`config.mk`:
```
export PLATFORM = ihp-sg13g2
export DESIGN_NAME = key_event
export DESIGN_NICKNAME = d
export VERILOG_FILES = /design/src/rtl/key_pkg.sv /design/src/rtl/key_event.sv
export SDC_FILE = /design/constraint.sdc
export NUM_CORES = 1
export LEC_CHECK = 0
export BUFFER_PORTS_ARGS = -buffer_cell sg13g2_buf_2
export CAP_MARGIN = 20
export CORE_UTILIZATION = 55
export DETAILED_ROUTE_END_ITERATION = 16
export PLACE_DENSITY = 0.78
export RECOVER_POWER = 50
export SYNTH_ARGS = -nofsm -noshare
export SYNTH_HDL_FRONTEND = slang
export SYNTH_SLANG_ARGS = --single-unit
```
`constraint.sdc`:
```
create_clock -name sys_clk -period 2.73 [get_ports sys_clk]
set_clock_uncertainty 0.05 [all_clocks]
set_input_delay 0.1365 -clock sys_clk [delete_from_list [all_inputs] [get_ports sys_clk]]
set_output_delay 0.1365 -clock sys_clk [all_outputs]
set_load 0.02 [all_outputs]
```
`src/rtl/key_pkg.sv`:
```
`default_nettype none
// ---- key_pkg : shared state encoding and default timing constants for key_event ----
// Rev 1.0
package key_pkg;

  localparam int LONG_CNT_DEFAULT = 50_000_000;
  localparam int DBL_CNT_DEFAULT  = 15_000_000;

  typedef logic [2:0] key_state_t;

  localparam key_state_t ST_IDLE           = 3'd0;
  localparam key_state_t ST_PRESSED        = 3'd1;
  localparam key_state_t ST_LONG_HELD      = 3'd2;
  localparam key_state_t ST_WAIT_SECOND    = 3'd3;
  localparam key_state_t ST_SECOND_PRESSED = 3'd4;

  function automatic int max_int(input int a, input int b);
    return (a > b) ? a : b;
  endfunction

endpackage
`default_nettype wire

```
`src/rtl/key_event.sv`:
```
`default_nettype none
// ---- key_event : press/release/short/long/double-click classifier for a debounced key ----
// Rev 1.0. Double-click detection is compiled in by defining KEY_EVENT_DBLCLICK_EN.
module key_event
  import key_pkg::*;
#(
  parameter int   LONG_CNT    = LONG_CNT_DEFAULT,
  parameter int   DBL_CNT     = DBL_CNT_DEFAULT,
  parameter logic PRESS_LEVEL = 1'b0
) (
  input  logic sys_clk,
  input  logic sys_rst,
  input  logic key_status,
  output logic evt_press,
  output logic evt_release,
  output logic evt_short,
  output logic evt_long,
  output logic evt_double,
  output logic key_busy
);

  localparam int CNT_W = $clog2(max_int(LONG_CNT, DBL_CNT)) + 1;
  localparam logic [CNT_W-1:0] LONG_LAST = CNT_W'(LONG_CNT - 1);
`ifdef KEY_EVENT_DBLCLICK_EN
  localparam logic [CNT_W-1:0] DBL_LAST  = CNT_W'(DBL_CNT - 1);
`endif

  logic             key_d;
  logic             armed;
  key_state_t       state;
  logic [CNT_W-1:0] cnt;
  logic [CNT_W-1:0] cnt_inc;
  logic             press_edge;
  logic             release_edge;

  // A key held through reset must be seen released before its next press counts.
  assign press_edge   = armed && (key_d != PRESS_LEVEL) && (key_status == PRESS_LEVEL);
  assign release_edge = (key_d == PRESS_LEVEL) && (key_status != PRESS_LEVEL);
  assign cnt_inc      = (cnt == {CNT_W{1'b1}}) ? cnt : cnt + CNT_W'(1);
  assign key_busy     = (state != ST_IDLE);

`ifndef KEY_EVENT_DBLCLICK_EN
  assign evt_double = 1'b0;
`endif

  always_ff @(posedge sys_clk or negedge sys_rst) begin
    if (!sys_rst) begin
      key_d       <= ~PRESS_LEVEL;
      armed       <= 1'b0;
      state       <= ST_IDLE;
      cnt         <= '0;
      evt_press   <= 1'b0;
      evt_release <= 1'b0;
      evt_short   <= 1'b0;
      evt_long    <= 1'b0;
`ifdef KEY_EVENT_DBLCLICK_EN
      evt_double  <= 1'b0;
`endif
    end else begin
      key_d       <= key_status;
      if (key_status != PRESS_LEVEL) armed <= 1'b1;
      evt_press   <= press_edge;
      evt_release <= release_edge;
      evt_short   <= 1'b0;
      evt_long    <= 1'b0;
`ifdef KEY_EVENT_DBLCLICK_EN
      evt_double  <= 1'b0;
`endif
      case (state)
        ST_IDLE: begin
          if (press_edge) begin
            state <= ST_PRESSED;
            cnt   <= '0;
          end
        end
        // Release is tested before the terminal count so it wins a tie.
        ST_PRESSED: begin
          if (release_edge) begin
`ifdef KEY_EVENT_DBLCLICK_EN
            state <= ST_WAIT_SECOND;
            cnt   <= '0;
`else
            state     <= ST_IDLE;
            evt_short <= 1'b1;
`endif
          end else if (cnt == LONG_LAST) begin
            state    <= ST_LONG_HELD;
            evt_long <= 1'b1;
          end else begin
            cnt <= cnt_inc;
          end
        end
        ST_LONG_HELD: begin
          if (release_edge) state <= ST_IDLE;
        end
`ifdef KEY_EVENT_DBLCLICK_EN
        ST_WAIT_SECOND: begin
          if (press_edge) begin
            state <= ST_SECOND_PRESSED;
            cnt   <= '0;
          end else if (cnt == DBL_LAST) begin
            state     <= ST_IDLE;
            evt_short <= 1'b1;
          end else begin
            cnt <= cnt_inc;
          end
        end
        ST_SECOND_PRESSED: begin
          if (release_edge) begin
            state      <= ST_IDLE;
            evt_double <= 1'b1;
          end else if (cnt == LONG_LAST) begin
            state    <= ST_LONG_HELD;
            evt_long <= 1'b1;
          end else begin
            cnt <= cnt_inc;
          end
        end
`endif
        default: state <= ST_IDLE;
      endcase
    end
  end

endmodule
`default_nettype wire

```
Yosys cells after proc, flatten, opt, wreduce, memory -nomap -nowiden
Index checks and enable logic that the tools add are counted.

storage, ports and cells
  flip-flop bits (word level) = 36
  bits of input ports = 3
  output and inout bits = 6
  logic and storage cells = 44

operators by class
  add/subtract/negate cells = 1
  equal/unequal tests = 10
  muxes and demuxes = 15
  bitwise logic cells = 2
  reduce and logical (&&, ||, !) cells = 8

operators with widths
  operator                 count
  $mux W27                 4
  $pmux W27 S2             1
  $add A27 B1 Y27 const B  1
  $eq A27 B26 Y1 const B   1
  $eq A27 B27 Y1 const B   1
  $mux W3                  4
  $ne A2 B2 Y1 const B     5
  $pmux W3 S3              1
  $mux W1                  5
  $reduce_and A5 Y1        1
  $eq A3 B1 Y1 const B     1
  $eq A3 B2 Y1 const B     1
  $logic_and A1 B1 Y1      3
  $logic_not A3 Y1         1
  $ne A3 B3 Y1 const B     1
  $reduce_and A3 Y1        1
  $reduce_bool A3 Y1       1
  $not A1 Y1               2
  $reduce_bool A2 Y1       1

Depth between registers and ports, before layout
  word-level depth = 5
  depth in mapped cells = 8
  mapped depth without buffers = 6

Least setup slack after synthesis
Ideal clock, no wire load.

  path kind = register to register
  start point = register cnt[2]
  end point = register cnt[5]
  library setup time = 0.122 ns
  arrival time = 1.225 ns
  required time = 2.558 ns
  path slack = 1.333 ns
  cell stages (with the launch flop) = 8
  path buffers = 1
  period minus slack after synthesis = 1.397 ns
  cell sequence = dfrbpq_1 > and4_1 > and4_2 > and4_1 > a221oi_1 > buf_4 > nand3_1 > mux2_1

between the ends
  cells in the longest elaborated chain, start to end = 5
  elaborated cells on any way between the ends = 10
  those cells by class = add/sub: 1; eq/ne: 4; mux: 4; reduce/logical: 1

RTL lines
  item                      RTL line         source
  start: declaration        key_event.sv:31  logic [CNT_W-1:0] cnt;
  start signal: assignment  key_event.sv:90  cnt <= cnt_inc;
  $add A27 B1 Y27           key_event.sv:39  assign cnt_inc = (cnt == {CNT_W{1'b1}}) ? cnt : cnt + CNT_W'(1);
  $mux W27                  key_event.sv:39
  $mux W27                  key_event.sv:86  end else if (cnt == LONG_LAST) begin
  $mux W27                  key_event.sv:78  if (release_edge) begin
  $pmux W27 S2              key_event.sv:69  case (state)

Several ways; a longest one is shown, not always the timed one. The select of a mux whose other input is x is not followed.
A chain may end at the register's enable or synchronous reset.

Worst setup path after layout
  start point = input port key_status
  end point = register cnt[6]

between the ends
  cells in the longest elaborated chain, start to end = 4
  elaborated cells on any way between the ends = 6
  those cells by class = eq/ne: 2; bitwise: 1; reduce/logical: 3

RTL lines
  item                             RTL line         source
  start: declaration               key_event.sv:13  input logic key_status,
  $not A1 Y1                       key_event.sv:37  assign press_edge = armed && (key_d != PRESS_LEVEL) && (key_status == PRESS_LEVEL);
  $logic_and A1 B1 Y1              key_event.sv:37
  $ne A2 B2 Y1 (no line)           n/a
  $reduce_and A5 Y1 (no line) (*)  n/a

Mark *: on every way between the ends. The rest lies on a longest branch, timed or not.

==> impl_results.md <==
* Outcome: finished, final reports clean
* Initial Utilization at 57.3%
* Clk sink count at 35
* Achievable Freq at 562 MHz
* Setup repair bufs after CTS at 0
* Max cap viols at 0
* Slew HR at 82.1%
* Min cycle time layout at 1780 ps
* Top Layer Used: Metal4
* WL/cell at between 20 and 25 um
* Most common cell in the netlist: dfrbpq_1
* Peak supply drop at between 1.5 and 2 mV
* Die X at 117 um
* Design Area, Final at 0.00398 sq mm
* Metal3 WL at 3000 um
* DP HPWL at 4680 um
* Worst path cell trace: dlygate4sd3_1 > buf_1 > nand2_1 > nand2_1 > a21o_1 > a221oi_1 > buf_1 > nand4_1 > mux2_1
* Fin worst setup slack at roughly 950 ps
* TritonCTS clock tree: done
* First-pass GRT wire length at between 10000 and 15000 um
* Top cell type's share of synthesized area at 45.9%
* Worst-margin pin slew at 449 ps
* DRC viols at 0
* Worst-Skew Late Latency at between 200 and 250 ps
* Sequential area share after synthesis at about 46%
* # diodes at 0
* Via-to-Cell Ratio at 6.71
* Starting DRT DRC Count at roughly 150
* Crit Path Category: in2reg
* Commonest cells in the netlist: dfrbpq_1, nor2_1, nand2_1, nand3_1, nor2b_1
* Max-fanout violation count at 0
* Share of layout cells above drive strength 1 at 4.46%
* Launching point of the worst reg2reg path: cnt[2]
* Nets at 269
* Total CTS buffers at 9
* Fillers at 344
* Routed Antenna Nets at 0
* I/O pin total at 9
* Top FF cell, synth: dfrbpq_1
* Clk root buf: buf_4
* Final cell utilization of the core at 61.1%
* Overflow after GRT at 0
* Reg2reg setup slack at 1000 ps
* DR vias at ~1800
* Port buffer count at 7
* WL Metal2 at 3120 um
* Clk pin slew, worst setup/hold paths at 40 ps
* Mean post-synth cell area at 15.4 sq um
* Wire length on Metal4 at between 150 and 200 um
* Clock Path Buffers at 2
* Synth-to-layout area growth at 6.66%
* HP Class: in2async
* RSZ-0062 raised after global routing: no
* Vias in the first global route at roughly 1800
* Syn Nets at 245
* Worst R2R End: cnt[6]
* Number of well taps at 0
* Row Count at 21
* Syn Inst Count at between 200 and 250
* Setup_tns at 0 ps
* Full die area at 0.0138 sq mm
* Period utilization at 65.2%
* Layout Cells excl Fill at 269
* Largest area contributor in the netlist: dfrbpq_1
* CP endpoint kind: register
* Req. time, crit path at 2780 ps
* Largest cells by area after synthesis: dfrbpq_1, mux2_1, nor2_1
* Pwr Density at roughly 300 mW/mm^2
* GPL Wtd Cong at 0.451
* Cell count of the worst reg-to-reg path at 7
* Initial antenna violation count at 0
* Largest net degree at the start of global routing at 9
* DR pass1 iterations at 5
* CP max FO at 8
* Synthesized flop and latch total at 35
* DP Area at 0.00382 sq mm
* CP Launch Type: input port
* CTS HTree Levels at 3
* Worst path slowest cell: dlygate4sd3_1
* Overall Global Routing Usage at 6.81%
* Final Hold Viols at 0
* Crit path largest cell delay at 370 ps
* Mapped cell area at 0.00373 sq mm
* Setup WS pre-CTS at 1040 ps
* Slew Limit Fails at 0
* Core area at about 0.0065 sq mm
* Post-Route WL at approximately 6300 um
* Distinct cells, synth at 26
* Critical Path AT at 1830 ps
* Leak at 174 nW
* Synth Warn # at 1
* Placed insts at 254
* # setup viols final at 0
* Die Y at 117 um
## sequential cells by signal (all words and copies together), names as in the netlist
register	count
evt_press	1
evt_short	1
state	2
evt_long	1
armed	1
cnt	27
evt_release	1
key_d	1
## repair_timing
| action | CTS | global route |
|---|---|---|
| hold buffers | 1 | 0 |
| resized for setup | 0 | 0 |
| endpoints found under the hold margin | 1 | 0 |
| endpoints found under the setup margin | 0 | 0 |
## metal layers
metal | vias to the layer above | track usage (%)
Metal1 | 931 | -
Metal4 | 0 | 0
Metal2 | 835 | 17.2
Metal5 | - | 0
Metal3 | 40 | 10.8
## how the worst max path moves through the flow
stage / cells after the start / startpoint / to / slack, ps
6_report: 9 / key_status / cnt[6] / 950
4_1_cts: 9 / key_status / cnt[6] / 1010
3_3_place_gp: 7 / cnt[2] / cnt[6] / 1080
3_5_place_dp: 7 / cnt[2] / cnt[6] / 1040
2_1_floorplan: 7 / cnt[2] / cnt[5] / 1330
5_1_grt: 9 / key_status / cnt[6] / 870
## where the power goes
group          switching, mW  internal, mW
registers             0.0462         0.764
logic                 0.0866        0.0568
clock network          0.120         0.126
## cell usage in the layout, fill, tap and decap left out, drive strengths merged
master	Yosys	routed
a21o	2	2
a21oi	10	10
a221oi	1	1
a22oi	6	6
and2	5	5
and3	5	5
and4	10	10
buf	9	30
dfrbpq	35	35
dlygate4sd3	0	1
inv	12	17
mux2	15	15
nand2	23	23
nand2b	6	6
nand3	20	20
nand4	12	12
nor2	28	28
nor2b	16	16
nor3	9	9
nor4	6	6
o21ai	8	8
or2	2	2
or3	1	1
tielo	1	1
## cell families (layout without fill, tap and decap cells)
logic type	Yosys count	in the layout	share of synthesized area [%]
buffers and inverters	21	48	3.89
DFF	35	35	45.9
other	1	1	0.194
and+or+nand+nor	143	143	35.5
muxes	15	15	7.29
AOI/OAI and AO/OA	27	27	7.19
## stage by stage
step           hold slack, ps  power (mW)
3_3_place_gp              219       0.955
2_1_floorplan             146       0.907
4_1_cts                  43.5        1.21
6_report                 88.2        1.20
5_1_grt                  84.1        1.25
3_5_place_dp              225       0.959
## area by class of cell
type / count / area [sq um] / area share [%]
Tie cell: 1 / 7.26 / 0.182
Clock inverter: 5 / 27.2 / 0.683
Timing Repair Buffer: 22 / 171 / 4.28
Sequential cell: 35 / 1710 / 43.1
Multi-Input combinational cell: 185 / 1870 / 46.9
Clock buffer: 9 / 131 / 3.28
Inverter: 12 / 65.3 / 1.64
## worst max-delay path, delay by kind of cell
family | cells | cell delay (ps)
AO/OA/AOI/OAI | 2 | 490
buffers and inverters | 3 | 690
multiplexers | 1 | 160
AND/OR/NAND/NOR | 3 | 360
No activity file was read; power rests on OpenSTA's default activity.
